$ cat src/rtl/interrupt_ack_sequencer.sv
// -----------------------------------------------------------------------------
// interrupt_ack_sequencer
//
// Consumer side of the interrupt request register in an 8259-style PIC core.
// It masks the incoming IRR and applies fixed priority against the in-service
// register, with IR0 highest. It raises int_out to the CPU and runs the
// two-pulse INTA handshake. During the handshake it drives freeze and
// clear_IRR back into the request register, maintains the ISR, and presents
// the 8-bit vector during the second INTA pulse.
//
// Ports:
//   clk                         system clock
//   rst                         synchronous reset, active-low
//   interrupt_request_register  current IRR contents
//   interrupt_mask              IMR, 1 = masked
//   interrupt_vector_base       ICW2 T7..T3, upper five vector bits
//   auto_eoi_config             1 = automatic EOI at end of the second INTA
//   eoi_request                 one-cycle non-specific EOI pulse
//   inta_n                      CPU acknowledge, active-low, already synchronised
//   int_out                     interrupt request to the CPU
//   freeze                      holds the IRR steady during the acknowledge
//   clear_IRR                   one-cycle clear pulse for the acknowledged bit
//   in_service_register         ISR
//   vector_out                  interrupt vector
//   vector_out_en               vector valid / data-bus drive enable
// -----------------------------------------------------------------------------
module interrupt_ack_sequencer #(
    parameter int SPURIOUS_IRQ = 7
) (
    input  logic       clk,
    input  logic       rst,
    input  logic [7:0] interrupt_request_register,
    input  logic [7:0] interrupt_mask,
    input  logic [4:0] interrupt_vector_base,
    input  logic       auto_eoi_config,
    input  logic       eoi_request,
    input  logic       inta_n,
    output logic       int_out,
    output logic       freeze,
    output logic [7:0] clear_IRR,
    output logic [7:0] in_service_register,
    output logic [7:0] vector_out,
    output logic       vector_out_en
);

    typedef enum logic [2:0] {
        ST_IDLE  = 3'd0,
        ST_REQ   = 3'd1,
        ST_ACK1  = 3'd2,
        ST_WAIT2 = 3'd3,
        ST_ACK2  = 3'd4
    } state_t;

    // Isolates the lowest set bit as a one-hot value; zero stays zero.
    function automatic logic [7:0] lowest_onehot(input logic [7:0] v);
        return v & (~v + 8'd1);
    endfunction

    // Index of the lowest set bit; only meaningful when v is non-zero.
    function automatic logic [2:0] lowest_index(input logic [7:0] v);
        logic [2:0] idx;
        idx = 3'd0;
        for (int i = 7; i >= 0; i--) begin
            idx = v[i] ? 3'(i) : idx;
        end
        return idx;
    endfunction

    // Requests must be strictly higher priority (lower index) than the
    // highest-priority interrupt currently in service.
    function automatic logic [7:0] priority_window(input logic [7:0] isr);
        logic [7:0] window;
        if (isr == 8'h00) begin
            window = 8'hFF;
        end else begin
            window = lowest_onehot(isr) - 8'd1;
        end
        return window;
    endfunction

    state_t     state_q, state_d;
    logic       int_out_q, int_out_d;
    logic       freeze_q, freeze_d;
    logic [7:0] clear_irr_q, clear_irr_d;
    logic [7:0] isr_q, isr_d;
    logic [7:0] vector_q, vector_d;
    logic       vector_en_q, vector_en_d;
    logic [2:0] idx_q, idx_d;
    logic       spurious_q, spurious_d;
    logic       inta_n_q, inta_n_d;

    logic [7:0] pending_s;
    logic [7:0] eligible_s;
    logic [2:0] winner_s;
    logic       inta_fall_s;
    logic       inta_rise_s;
    logic [7:0] isr_set_s;
    logic [7:0] isr_clr_s;

    // Request qualification and INTA edge detection.
    always_comb begin
        pending_s   = interrupt_request_register & ~interrupt_mask;
        eligible_s  = pending_s & priority_window(isr_q);
        winner_s    = lowest_index(eligible_s);
        inta_fall_s = inta_n_q & ~inta_n;
        inta_rise_s = ~inta_n_q & inta_n;
    end

    // Handshake FSM next-state, output and ISR update logic.
    always_comb begin
        state_d     = state_q;
        int_out_d   = int_out_q;
        freeze_d    = freeze_q;
        clear_irr_d = 8'h00;
        vector_d    = vector_q;
        vector_en_d = vector_en_q;
        idx_d       = idx_q;
        spurious_d  = spurious_q;
        inta_n_d    = inta_n;
        isr_set_s   = 8'h00;
        isr_clr_s   = 8'h00;

        // A non-specific EOI retires the highest-priority in-service level.
        if (eoi_request) begin
            isr_clr_s = lowest_onehot(isr_q);
        end else begin
            isr_clr_s = 8'h00;
        end

        case (state_q)
            ST_IDLE: begin
                int_out_d = (eligible_s != 8'h00);
                if (eligible_s != 8'h00) begin
                    state_d = ST_REQ;
                end else begin
                    state_d = ST_IDLE;
                end
            end
            ST_REQ: begin
                // int_out stays up even if the request goes away; the CPU
                // has to be answered with a spurious vector in that case.
                if (inta_fall_s) begin
                    freeze_d  = 1'b1;
                    int_out_d = 1'b0;
                    state_d   = ST_ACK1;
                    if (eligible_s != 8'h00) begin
                        idx_d       = winner_s;
                        spurious_d  = 1'b0;
                        isr_set_s   = 8'd1 << winner_s;
                        clear_irr_d = 8'd1 << winner_s;
                    end else begin
                        idx_d      = 3'(SPURIOUS_IRQ);
                        spurious_d = 1'b1;
                    end
                end else begin
                    int_out_d = 1'b1;
                end
            end
            ST_ACK1: begin
                if (inta_rise_s) begin
                    state_d = ST_WAIT2;
                end else begin
                    state_d = ST_ACK1;
                end
            end
            ST_WAIT2: begin
                if (inta_fall_s) begin
                    state_d     = ST_ACK2;
                    vector_d    = {interrupt_vector_base, idx_q};
                    vector_en_d = 1'b1;
                end else begin
                    state_d = ST_WAIT2;
                end
            end
            ST_ACK2: begin
                if (inta_rise_s) begin
                    state_d     = ST_IDLE;
                    vector_en_d = 1'b0;
                    freeze_d    = 1'b0;
                    if (auto_eoi_config && !spurious_q) begin
                        isr_clr_s = isr_clr_s | (8'd1 << idx_q);
                    end else begin
                        isr_clr_s = isr_clr_s;
                    end
                end else begin
                    state_d = ST_ACK2;
                end
            end
            default: begin
                state_d     = ST_IDLE;
                int_out_d   = 1'b0;
                freeze_d    = 1'b0;
                vector_en_d = 1'b0;
            end
        endcase

        // Set is applied after the clear so that a coincident set wins.
        isr_d = (isr_q & ~isr_clr_s) | isr_set_s;
    end

    // State and output registers with synchronous active-low reset.
    always_ff @(posedge clk) begin
        if (!rst) begin
            state_q     <= ST_IDLE;
            int_out_q   <= 1'b0;
            freeze_q    <= 1'b0;
            clear_irr_q <= 8'h00;
            isr_q       <= 8'h00;
            vector_q    <= 8'h00;
            vector_en_q <= 1'b0;
            idx_q       <= 3'd0;
            spurious_q  <= 1'b0;
            inta_n_q    <= 1'b1;
        end else begin
            state_q     <= state_d;
            int_out_q   <= int_out_d;
            freeze_q    <= freeze_d;
            clear_irr_q <= clear_irr_d;
            isr_q       <= isr_d;
            vector_q    <= vector_d;
            vector_en_q <= vector_en_d;
            idx_q       <= idx_d;
            spurious_q  <= spurious_d;
            inta_n_q    <= inta_n_d;
        end
    end

    assign int_out             = int_out_q;
    assign freeze              = freeze_q;
    assign clear_IRR           = clear_irr_q;
    assign in_service_register = isr_q;
    assign vector_out          = vector_q;
    assign vector_out_en       = vector_en_q;

endmodule

$ cat config.mk
export PLATFORM = ihp-sg13g2
export DESIGN_NAME = interrupt_ack_sequencer
export DESIGN_NICKNAME = d
export VERILOG_FILES = /design/src/rtl/interrupt_ack_sequencer.sv
export SDC_FILE = /design/constraint.sdc
export NUM_CORES = 1
export LEC_CHECK = 0
export BUFFER_PORTS_ARGS = -buffer_cell sg13g2_buf_1
export CORE_UTILIZATION = 35
export DETAILED_ROUTE_END_ITERATION = 8
export SLEW_MARGIN = 10
export SYNTH_ARGS = -nofsm -noshare
export SYNTH_HDL_FRONTEND = slang
export SYNTH_SLANG_ARGS = --single-unit
$ cat constraint.sdc
create_clock -name clk -period 1.55 [get_ports clk]
set_input_delay 0.31 -clock clk [delete_from_list [all_inputs] [get_ports clk]]
set_output_delay 0.31 -clock clk [all_outputs]
set_load 0.005 [all_outputs]
Yosys cells after proc, flatten, opt, wreduce, memory -nomap -nowiden --
Cells that the tools add are included.
Cells by class: multiplexer cells 30, shifts and indexed selects 2, reduce and logical (&&, ||, !) cells 12, add/sub/neg operators 2, equal/unequal tests 7, bitwise operators 15
Operator list (number):
- $mux 8 | 8
- $mux 3 | 12
- $and 8x8->8 | 4
- $not 8->8 | 3
- $or 8x8->8 | 2
- $shl 1x3->8 const A | 2
- $pmux 3 s5 | 1
- $pmux 1 s3 | 3
- $reduce_or 3->1 | 3
- $add 8x1->8 const B | 1
- $logic_not 8->1 | 1
- $reduce_bool 8->1 | 1
- $sub 8x1->8 const B | 1
- $eq 3x2->1 const B | 2
- $mux 1 | 6
- $ne 2x2->1 const B | 3
- $reduce_and 3->1 | 2
- $not 1->1 | 4
- $reduce_and 2->1 | 2
- $eq 3x1->1 const B | 1
- $eq 3x3->1 const B | 1
- $logic_not 3->1 | 1
- $and 1x1->1 | 2
- $logic_and 1x1->1 | 1
- $logic_not 1->1 | 1
Word-level totals: logic and storage cells 78, flip-flop bits (word level) 35, output and inout port bits 27, input port bits 26

Depth between registers and ports, before layout --
Gate-level depths: netlist of run 1.
depth in word-level cells 19, mapped depth 6, mapped depth without buffers 5

Worst setup path after synthesis of run 1 --
No wires, ideal clock.
path kind input to register, start point in interrupt_request_register[0], end point reg isr_q[2], in the netlist in_service_register[2], setup time 118 ps, data arrival time 1134 ps, data required time 1432 ps, setup slack 298 ps, stages on the path 5, buffers on the path 0, path through nor2b_1 a22oi_1 nand4_1 a221oi_1 a21o_1
Between the ends: word-level cells in the longest chain between the ends 8, elaborated cells on any way between the ends 9, classes of those cells shift: 1; mux: 4; bitwise: 3; reduce/logical: 1
Ends and longest elaborated chain:
- start, declared | line 32 | input logic [7:0] interrupt_request_register,
- $and 8x8->8 (*) | line 102 | pending_s = interrupt_request_register & ~interrupt_mask;
- $and 8x8->8 (*) | line 103 | eligible_s = pending_s & priority_window(isr_q);
- $mux 3 | line 64 | idx = v[i] ? 3'(i) : idx;
- $shl 1x3->8 | line 149 | isr_set_s = 8'd1 << winner_s;
- $mux 8 (*) | line 146 | if (eligible_s != 8'h00) begin
- $mux 8 (*) | line 142 | if (inta_fall_s) begin
- $mux 8 (*) | line 130 | case (state_q)
- $or 8x8->8 (*) | line 198 | isr_d = (isr_q & ~isr_clr_s) | isr_set_s;
- end signal, assigned | line 219 | isr_q <= isr_d;
- end, declared | line 85 | logic [7:0] isr_q, isr_d;
Mark *: on every way between the ends. The rest lies on a longest branch, timed or not. A chain may end at the register's enable or synchronous reset.

Worst setup path in the final report of run 1 --
start point reg isr_q[0], in the netlist in_service_register[0], end point reg clear_irr_q[1], in the netlist clear_IRR[1]
Between the ends: word-level cells in the longest chain between the ends 18, elaborated cells on any way between the ends 20, classes of those cells add/sub: 2; shift: 1; mux: 12; bitwise: 3; reduce/logical: 2
Ends and longest elaborated chain:
- $not 8->8 | line 56 | return v & (~v + 8'd1);
- $add 8x1->8 | line 56
- $and 8x8->8 | line 56
- $sub 8x1->8 | line 76 | window = lowest_onehot(isr) - 8'd1;
- $mux 8 (*) | line 73 | if (isr == 8'h00) begin
- $and 8x8->8 (*) | line 103
- $mux 3 (8 in series) | line 64
- $shl 1x3->8 | line 150 | clear_irr_d = 8'd1 << winner_s;
- $mux 8 (*) | line 146
- $mux 8 (*) | line 142
- $mux 8 (*)
- end signal, assigned | line 218 | clear_irr_q <= clear_irr_d;
- end, declared | line 84 | logic [7:0] clear_irr_q, clear_irr_d;
Marks and branches as above.

==> results of run 1 <==
cell usage in the layout, fill, tap and decap left out, types with 10 or more instances in the layout:
cell type,netlist,layout
sg13g2_dfrbpq_1,35,35
sg13g2_and2_1,17,17
sg13g2_nand2_1,23,23
sg13g2_tiehi,1,35
sg13g2_a21oi_1,18,18
sg13g2_inv_1,9,14
sg13g2_a21o_1,10,10
sg13g2_buf_1,6,64
sg13g2_nor2_1,12,12
sg13g2_a221oi_1,10,10
sg13g2_nor2b_1,10,10
sg13g2_o21ai_1,17,17
worst register-to-register path, stage delays in order (launching register included):
cell             delay [ps]
sg13g2_dfrbpq_1         230
sg13g2_or4_1            290
sg13g2_nor4_1           180
sg13g2_o21ai_1          190
sg13g2_a21oi_1          170
sg13g2_and4_2           220
power by group:
group / switching, mW / internal [mW]
registers: 0.0153 / 1.25
logic: 0.115 / 0.0700
clock network: 0.213 / 0.222
total: 0.344 / 1.54
area by class of cell:
class / instances / area (um^2)
fillers: 576 / 5046
flip-flops and latches: 35 / 1715
multi-input cells: 161 / 1568
repair buffers: 64 / 464.5
tie cells: 35 / 254.0
clock buffers: 9 / 130.6
inverters: 9 / 48.99
clock inverters: 5 / 27.22
through the flow:
step | instance area [um^2] | setup slack [ps]
after floorplan | 3629 | 297.9
after detailed placement | 4050 | 62.38
after CTS | 4208 | 151.7
after global placement | 4050 | 104.9
final | 4208 | 152.2
after global routing | 4208 | 10.76
layer usage:
metal   track usage (%)  vias up
Metal2            14.46      776
Metal5                0        -
Metal3            9.984       35
Metal1                -      957
Metal4          0.07945        2
flip-flops by register name (all words and copies together), names as in the netlist:
register,flops
vector_out_en,1
vector_out,8
in_service_register,8
state_q,3
idx_q,3
spurious_q,1
freeze,1
int_out,1
inta_n_q,1
clear_IRR,8
final timing paths:
kind | slack, ps | from | cells past startpoint | endpoint
worst max-delay path | 150 | in_service_register[0] | 5 | clear_IRR[1]
worst min-delay path | 250 | interrupt_vector_base[2] | 3 | vector_out[5]
worst max register to register | 150 | in_service_register[0] | 5 | clear_IRR[1]
worst min register to register | 310 | vector_out[1] | 2 | vector_out[1]
kinds of logic (layout without fill, tap and decap cells):
| group | Yosys count | in the layout | synth area share [%] |
|---|---|---|---|
| AO/OA/AOI/OAI | 59 | 59 | 18.72 |
| buffers and inverters | 15 | 87 | 2.736 |
| XOR/XNOR | 1 | 1 | 0.4292 |
| other | 1 | 35 | 0.2146 |
| AND/OR/NAND/NOR | 101 | 101 | 27.20 |
| flip-flops | 35 | 35 | 50.70 |
==> impl_summary.log, run 1 <==
[metrics] flip-flop and latch count after synthesis: 35
[metrics] top area cells in the synthesized netlist: sg13g2_dfrbpq_1 51%, sg13g2_nand2_1 4.9%, sg13g2_a21oi_1 4.8%
[metrics] share of the synthesized area in the top cell type: 50.70%
[metrics] final core area utilization: about 45%
[metrics] maximum number of pins on one net before global-route repair: 9
[metrics] CP max stage delay: approximately 290 ps
[metrics] cells along the critical path: or4_1 -> nor4_1 -> o21ai_1 -> a21oi_1 -> and4_2
[metrics] post-placement cell count: 304
[metrics] number of diodes: 0
[metrics] unique cell type count in the Yosys netlist: 26
[metrics] core footprint: 9253 um^2
[metrics] sequential share of the synthesized area: between 50% and 60%
[metrics] crit path max fanout: 6
[metrics] leakage power: around 330 nW
[metrics] area growth from synthesis to layout: 24.41%
[metrics] detailed-routing iteration count for the pre-antenna-repair pass: 4
[metrics] endpoint kind of the worst setup timing path: flip-flop
[metrics] Die Footprint: between 15000 and 20000 um^2
[metrics] average vias per placed instance: 5.566
[metrics] dominant delay contributor by cell family on the critical path: simple AND/OR/NAND/NOR gates
[metrics] half-perimeter wire length of the detailed placement result: 5785 um
[metrics] Initial Util: between 30 and 40%
[metrics] ANT nets after route: 0
[metrics] fraction of layout cells with a size suffix above 1: 4.088%
[metrics] weighted congestion at the end of routability-driven global placement: about 0.48
[metrics] pins over their fanout limit: 0
[metrics] setup bufs post-CTS: 0
[metrics] final worst-path cycle share: 90.18%
[metrics] PostCTS Resize Cnt: 0
[metrics] hold_ws: 246.2 ps
[metrics] mean instance size in the synthesized netlist: 15.95 um^2
[metrics] DRC violations left: 0
[metrics] Final Non-Filler Cells: 318
[metrics] height of the chip: 133.3 um
[metrics] pins over their slew limit: 0
[metrics] number of buffers created by CTS: 9
[metrics] final clock skew: around 4.6 ps
[metrics] number of sinks driven by the clock tree: 35
[metrics] Iteration-0 DRC Markers: 71
[metrics] Max Used Layer: Metal5
[metrics] library cell occupying the most area in the post-synthesis netlist: sg13g2_dfrbpq_1
[metrics] Data required, critical path: 1650 ps
[metrics] total of warnings raised by yosys: 1
[metrics] max-capacitance violation count: 0
[metrics] Pwr Total: 1.888 mW
[metrics] cell type of the slowest stage on the worst timing path: sg13g2_or4_1
[metrics] category of the worst setup path launch point: flip-flop
[metrics] data arrival time of the worst path: ~1500 ps
[metrics] row cnt: 25
[metrics] CTS clock-pin slew for the worst setup and hold paths: ~40 ps
[metrics] Clock Latency Late Sink: 220 ps
[metrics] count of final setup violators: 0
[metrics] final global-route overflow total: 0
[metrics] antenna violations before repair: 0
[metrics] most used flip-flop cell after synthesis: sg13g2_dfrbpq_1
[metrics] power per cell area: between 400 and 500 nW/um^2
[metrics] GRT Resource Usage Total: under 10%
[metrics] detailed-routed wire length on Metal3: 3318 um
[metrics] count of input and output buffers: 52
[metrics] Max Clock Freq: 0.7154 GHz
[metrics] Post-Syn Instances: 212
[metrics] Layout Nets: 341
[metrics] maximum number of buffers from clock root to sink: 2
[metrics] via count of the first global-routing pass: 1855
[metrics] measured slew at the worst slew-check pin: about 320 ps
[metrics] VDD IR-drop max: 3.763 mV
[metrics] Mapped Area: 3382 um^2
[metrics] tapcell count: 0
[metrics] vias after detailed routing: 1770
[metrics] setup TNS: 0 ps
[metrics] cell with the most instances after synthesis: sg13g2_dfrbpq_1
[metrics] Tmin final: about 1400 ps
[metrics] hold violation total from the final report: 0
[metrics] run status: complete, no violations
[metrics] CP Class: reg2reg
[metrics] wire length on Metal4: 243 um
[metrics] I/O pin count: 53
[metrics] # hold bufs at CTS: 0
[metrics] CTS H-Tree Depth: 3
[metrics] kind of path behind the tightest hold check: in2reg
[metrics] clock tree from TritonCTS: built
[metrics] routed length on Metal2: 3714 um
[metrics] aggregate routed wire length: between 7000 and 8000 um
[metrics] setup repair after global routing missed its margin: no
[metrics] chip width: 133.3 um
[metrics] relative slew slack: 87.07%
[metrics] first-pass GRT wire length: 11560 um
[metrics] cell at the root of the clock tree: sg13g2_buf_4
[metrics] ranking of synthesized cells by instance count: 35 x sg13g2_dfrbpq_1, 23 x sg13g2_nand2_1, 18 x sg13g2_a21oi_1, 17 x sg13g2_and2_1, 17 x sg13g2_o21ai_1
[metrics] detail-routed net length per standard cell: 22.90 um
[metrics] sum of buffers and inverters on the critical path: 0
(Power assumes the default switching activity.)
==> run 2: changes to the inputs <==
Settings changed: ABC_AREA set to 1.
Clock period 1.55 ns to 1.78 ns, I/O delays scaled along.
==> run 2 against run 1 <==
Fmax is 2.6% higher. Routed wire length down 11%. Worst hold slack improved by 39 ps. Die area fell by 2.1%. Clock skew up 4.5 ps. Sequential power is 9% lower. Clock power fell by 12%. Design area fell by 3.0%. Total power decreased by 8.7%. Utilization fell by 0.69 points. Register-to-register slack improved by 270 ps. Area after synthesis fell by 2.9%. Critical path type unchanged. Highest routed layer is now Metal4.
==> impl_summary.log, run 2 <==
[metrics] maximum number of buffers from clock root to sink: 2
[metrics] fraction of layout cells with a size suffix above 1: 5.988%
[metrics] Die Footprint: about 17000 um^2
[metrics] clock tree from TritonCTS: built
[metrics] cell repeated most along the worst path: sg13g2_nor2_2
[metrics] count of final setup violators: 0
[metrics] detailed-routed wire length on Metal3: 2774 um
[metrics] crit path max fanout: 5
[metrics] run status: complete, no violations
[metrics] endpoint kind of the worst setup timing path: flip-flop
[metrics] Clock Latency Late Sink: between 200 and 250 ps
[metrics] detailed-routing iteration count for the pre-antenna-repair pass: 4
[metrics] Mapped Area: 3284 um^2
[metrics] ANT nets after route: 0
[metrics] count of input and output buffers: 52
[metrics] half-perimeter wire length of the detailed placement result: about 5400 um
[metrics] VDD IR-drop max: 2.977 mV
[metrics] number of buffers created by CTS: 9
[metrics] average vias per placed instance: 4.952
[metrics] leakage power: about 320 nW
[metrics] ranking of synthesized cells by instance count: 42 x sg13g2_nand2_1, 40 x sg13g2_inv_1, 35 x sg13g2_dfrbpq_1, 24 x sg13g2_nor2_1, 21 x sg13g2_a21oi_1
[metrics] Tmin final: around 1400 ps
[metrics] library cell occupying the most area in the post-synthesis netlist: sg13g2_dfrbpq_1
[metrics] setup repair after global routing missed its margin: no
[metrics] mean instance size in the synthesized netlist: 14.16 um^2
[metrics] vias after detailed routing: 1654
[metrics] Max Clock Freq: about 0.73 GHz
[metrics] GRT Resource Usage Total: 5.486%
[metrics] sum of buffers and inverters on the critical path: 0
[metrics] Initial Util: 36.02%
[metrics] DRC violations left: 0
[metrics] weighted congestion at the end of routability-driven global placement: 0.4716
[metrics] most frequent cells in the layout: 57 x sg13g2_buf_1, 45 x sg13g2_inv_1, 42 x sg13g2_nand2_1
[metrics] wire length on Metal4: 114 um
[metrics] share of the synthesized area in the top cell type: 52.21%
[metrics] Post-Syn Instances: approximately 230
[metrics] CP max stage delay: 220 ps
[metrics] row cnt: 25
[metrics] Pwr Total: 1.725 mW
[metrics] category of the worst setup path launch point: flip-flop
[metrics] CP Class: reg2reg
[metrics] measured slew at the worst slew-check pin: roughly 370 ps
[metrics] core footprint: 9117 um^2
[metrics] aggregate routed wire length: 6452 um
[metrics] cell type of the slowest stage on the worst timing path: sg13g2_dfrbpq_1
[metrics] height of the chip: 131.9 um
[metrics] top area cells in the synthesized netlist: sg13g2_dfrbpq_1 52%, sg13g2_nand2_1 9.3%, sg13g2_inv_1 6.6%
[metrics] PostCTS Resize Cnt: 0
[metrics] first-pass GRT wire length: 10580 um
[metrics] total of warnings raised by yosys: 1
[metrics] flip-flop and latch count after synthesis: 35
[metrics] relative slew slack: about 85%
[metrics] most used flip-flop cell after synthesis: sg13g2_dfrbpq_1
[metrics] pins over their slew limit: 0
[metrics] setup TNS: 0 ps
[metrics] detail-routed net length per standard cell: 19.32 um
[metrics] routed length on Metal2: 3562 um
[metrics] unique cell type count in the Yosys netlist: 19
[metrics] area growth from synthesis to layout: 24.31%
[metrics] leading cell type in the layout, fill and taps excluded: sg13g2_buf_1
[metrics] Iteration-0 DRC Markers: 135
[metrics] data arrival time of the worst path: 1460 ps
[metrics] power per cell area: 422.4 nW/um^2
[metrics] hold_ws: 285.6 ps
[metrics] final global-route overflow total: 0
[metrics] number of diodes: 0
[metrics] kind of path behind the tightest hold check: reg2reg
[metrics] post-route setup slack: 417.7 ps
[metrics] CTS clock-pin slew for the worst setup and hold paths: about 40 ps
[metrics] pins over their fanout limit: 0
[metrics] cells along the critical path: nor2_2 -> nand3_1 -> nor2_2 -> o21ai_1 -> nand2_2 -> nand3_1 -> nor2_2 -> nand2_1 -> nand2_1
[metrics] max-capacitance violation count: 0
[metrics] hold violation total from the final report: 0
[metrics] setup bufs post-CTS: 0
[metrics] Layout Nets: roughly 360
[metrics] dominant delay contributor by cell family on the critical path: simple AND/OR/NAND/NOR gates
[metrics] chip width: 131.9 um
[metrics] CTS H-Tree Depth: 3
[metrics] final clock skew: 9.054 ps
[metrics] Data required, critical path: ~1900 ps
[metrics] antenna violations before repair: 0
[metrics] number of sinks driven by the clock tree: 35
[metrics] sequential share of the synthesized area: 52.21%
[metrics] cell with the most instances after synthesis: sg13g2_nand2_1
[metrics] tapcell count: 0
[metrics] final worst-path cycle share: 76.54%
[metrics] I/O pin count: between 50 and 60
[metrics] # hold bufs at CTS: 0
[metrics] cell at the root of the clock tree: sg13g2_buf_4
[metrics] maximum number of pins on one net before global-route repair: 9
[metrics] via count of the first global-routing pass: 1747
[metrics] minimum setup slack after placement: 343.7 ps
==> run 2: path summary, 6_finish.rpt <==
path | startpoint | endpoint | slack (ps) | cells after the start
setup / recovery | in_service_register[0] | in_service_register[5] | 420 | 9
hold reg to reg | vector_out[4] | vector_out[4] | 290 | 2
hold / removal | vector_out[4] | vector_out[4] | 290 | 2
setup reg to reg | in_service_register[0] | in_service_register[5] | 420 | 9
==> run 2: through the flow <==
| stage | util, % | std cells | instance area (um^2) |
|---|---|---|---|
| floorplan | - | 266 | 3531 |
| global placement | 43.04 | 320 | 3925 |
| detailed placement | 43.04 | 320 | 3925 |
| CTS | 44.78 | 334 | 4082 |
| global route | 44.78 | 334 | 4082 |
| finish | 44.78 | 334 | 4082 |
==> run 2: worst min-delay path: cells and delay by family (launching register included) <==
family	cells	cell delay (ps)
AO/OA/AOI/OAI	1	50
flip-flops	1	180
buffers and inverters	1	30
==> run 2: cells by family (layout without fill, tap and decap cells) <==
group	after synthesis	after routing	synth area share [%]
compound gates	44	44	12.65
buf+inv	44	112	7.514
simple gates	108	108	27.40
other cells	1	35	0.2210
flops	35	35	52.21
==> run 2: layout make-up <==
class / instances / area, um^2
flip-flops and latches: 35 / 1715
inverters: 40 / 217.7
repair buffers: 58 / 422.8
clock buffers: 9 / 130.6
fillers: 599 / 5035
tie cells: 35 / 254.0
clock inverters: 5 / 27.22
multi-input cells: 152 / 1315
==> run 2: routing by layer <==
layer | track usage [%] | vias up | part of all wire (%)
Metal4 | 0 | 0 | 1.8
Metal3 | 8.272 | 26 | 43
Metal2 | 14.45 | 695 | 55
Metal1 | - | 933 | -
Metal5 | 0 | - | 0
==> run 2: power by group <==
part	internal [mW]	switching, mW	total [mW]
registers	1.12	0.0216	1.15
clock network	0.194	0.189	0.382
logic	0.0707	0.126	0.197
total	1.39	0.336	1.72
==> run 3: changes to the inputs <==
Clock period 1.78 ns to 1.3 ns, I/O delays scaled along.
==> run 3 against run 2 <==
Count of clock-buffer cells in the layout is the same. Register-to-register slack lost 370 ps. Sequential power grew 37%. First-iteration DRC count is the same. Fmax grew 9.1%. Global-route usage grew 0.13 points. Routed wire length grew 4.2%. Via count grew 3.8%. Clock power grew 37%. Non-clock buffer count grew 15. Critical path depth shrank 1. Largest cell class unchanged. Largest power group unchanged.
==> impl_summary.log, run 3 (synthesis gave the netlist of run 2 again) <==
[metrics] tapcell count: 0
[metrics] endpoint kind of the worst setup timing path: flip-flop
[metrics] data arrival time of the worst path: about 1300 ps
[metrics] count of input and output buffers: 52
[metrics] ANT nets after route: 0
[metrics] maximum number of pins on one net before global-route repair: 9
[metrics] most frequent cells in the layout: 69 x sg13g2_buf_1, 43 x sg13g2_inv_1, 35 x sg13g2_nand2_1, 35 x sg13g2_tiehi, 33 x sg13g2_dfrbpq_1
[metrics] number of cell instances on the worst register-to-register path: 8
[metrics] relative slew slack: 91.11%
[metrics] Critical R2R Capture: in_service_register[6]
[metrics] half-perimeter wire length of the detailed placement result: 5557 um
[metrics] post-placement cell count: 327
[metrics] setup TNS: 0 ps
[metrics] GRT Resource Usage Total: under 10%
[metrics] CP Class: reg2reg
[metrics] count of final setup violators: 0
[metrics] aggregate routed wire length: 6720 um
[metrics] crit path max fanout: 4
[metrics] minimum setup slack after placement: -38.89 ps
[metrics] category of the worst setup path launch point: flip-flop
[metrics] pins over their fanout limit: 0
[metrics] Fill cells: 591
[metrics] Critical R2R Launch: in_service_register[0]
[metrics] run status: complete, no violations
[metrics] chip width: 131.9 um
[metrics] CP endpoint: in_service_register[6]
[metrics] post-route setup slack: 50.72 ps
[metrics] antenna violations before repair: 0
[metrics] placed standard-cell area: 3974 um^2
[metrics] area growth from synthesis to layout: 30.11%
[metrics] Clock Latency Late Sink: between 200 and 250 ps
[metrics] hold violation total from the final report: 0
[metrics] vias after detailed routing: 1717
[metrics] Finished Cell Area: 4273 um^2
[metrics] power per cell area: 559.2 nW/um^2
[metrics] average vias per placed instance: just under 5
[metrics] kind of path behind the tightest hold check: in2reg
[metrics] final worst-path cycle share: a little over nine tenths
[metrics] Die Footprint: 17390 um^2
[metrics] DRC violations left: 0
[metrics] Layout Nets: 372
[metrics] Iteration-0 DRC Markers: 135
[metrics] height of the chip: 131.9 um
[metrics] final clock skew: 8.033 ps
[metrics] detail-routed net length per standard cell: 19.26 um
[metrics] Max Clock Freq: about 0.8 GHz
[metrics] setup repair after global routing missed its margin: yes
[metrics] Data required, critical path: 1390 ps
[metrics] # hold bufs at CTS: 0
[metrics] maximum number of buffers from clock root to sink: 2
[metrics] pins over their slew limit: 0
[metrics] I/O pin count: 53
[metrics] row cnt: 25
[metrics] Final Non-Filler Cells: 349
[metrics] Crit. Startpoint: in_service_register[0]
[metrics] Tmin final: 1249 ps
[metrics] fraction of layout cells with a size suffix above 1: between 10% and 20%
[metrics] final global-route overflow total: 0
[metrics] clock tree from TritonCTS: built
[metrics] CTS clock-pin slew for the worst setup and hold paths: 40 ps
[metrics] VDD IR-drop max: between 4 and 5 mV
[metrics] number of sinks driven by the clock tree: 35
[metrics] number of buffers created by CTS: 9
[metrics] weighted congestion at the end of routability-driven global placement: roughly 0.48
[metrics] setup slack of the most critical reg-to-reg path: 50 ps
[metrics] leakage power: 311.5 nW
[metrics] hold_ws: 224.2 ps
[metrics] Initial Util: a little over a third
[metrics] Pwr Total: 2.390 mW
[metrics] cell at the root of the clock tree: sg13g2_buf_4
[metrics] measured slew at the worst slew-check pin: 222.9 ps
[metrics] first-pass GRT wire length: ~11000 um
[metrics] leading cell type in the layout, fill and taps excluded: sg13g2_buf_1
[metrics] detailed-routing iteration count for the pre-antenna-repair pass: 4
[metrics] number of diodes: 0
[metrics] max-capacitance violation count: 0
[metrics] via count of the first global-routing pass: around 1800
[metrics] core footprint: a little over 9000 um^2
[metrics] launch point of the worst hold path: inta_n
[metrics] CTS H-Tree Depth: 3
[metrics] final core area utilization: 46.87%
==> run 3: changes by cell type in the layout (fill, tap and decap cells not counted), moves of 3 or more <==
cell / change
sg13g2_buf_2: +3
sg13g2_nand2_1: -7
sg13g2_nor2_2: +5
sg13g2_buf_1: +12
sg13g2_nor2_1: -5
sg13g2_nand2_2: +7
==> run 3: routing by layer <==
| layer | routed length, um | up-vias | GRT usage (%) |
|---|---|---|---|
| Metal5 | 0 | - | 0 |
| Metal3 | 2949 | 20 | 9.004 |
| Metal1 | - | 968 | - |
| Metal4 | 98 | 0 | 0 |
| Metal2 | 3672 | 729 | 14.07 |
==> run 3: worst min path at each step <==
stage	to	depth (start not counted)	slack (ps)
CTS	inta_n_q	3	220
global placement	vector_out[7]	2	270
detailed placement	vector_out[3]	2	280
finish	inta_n_q	3	220
floorplan	vector_out[0]	2	270
global route	inta_n_q	3	230
==> run 3: final cells by class <==
class                      instances  area, um^2  share of cell area (%)
clock buffer                       9       130.6                   3.057
sequential                        35        1718                   40.21
inverter                          40       221.4                   5.180
tie                               35       254.0                   5.945
timing repair buffer              73       537.1                   12.57
multi-input combinational        152        1384                   32.40
clock inverter                     5       27.22                  0.6369
==> run 3: report_power, final <==
| group | internal (mW) | switching (mW) |
|---|---|---|
| clock | 0.265 | 0.257 |
| combinational | 0.112 | 0.189 |
| sequential | 1.54 | 0.0277 |
==> run 3: worst max-delay path, stage by stage, from the launching register on <==
cell and delay (ps):
sg13g2_dfrbpq_2 200, sg13g2_nor2_2 110, sg13g2_nand3_1 170, sg13g2_nor3_2 180
sg13g2_nor2_2 60, sg13g2_a21oi_2 100, sg13g2_buf_1 100, sg13g2_nand2_2 80
sg13g2_o21ai_1 110
==> run 3: repair_timing <==
| item | CTS | global route |
|---|---|---|
| gates cloned | 0 | 0 |
| endpoints found under the setup margin | 2 | 19 |
| setup buffers | 3 | 5 |
| gates resized for setup | 0 | 23 |
| pin swaps | 3 | 8 |
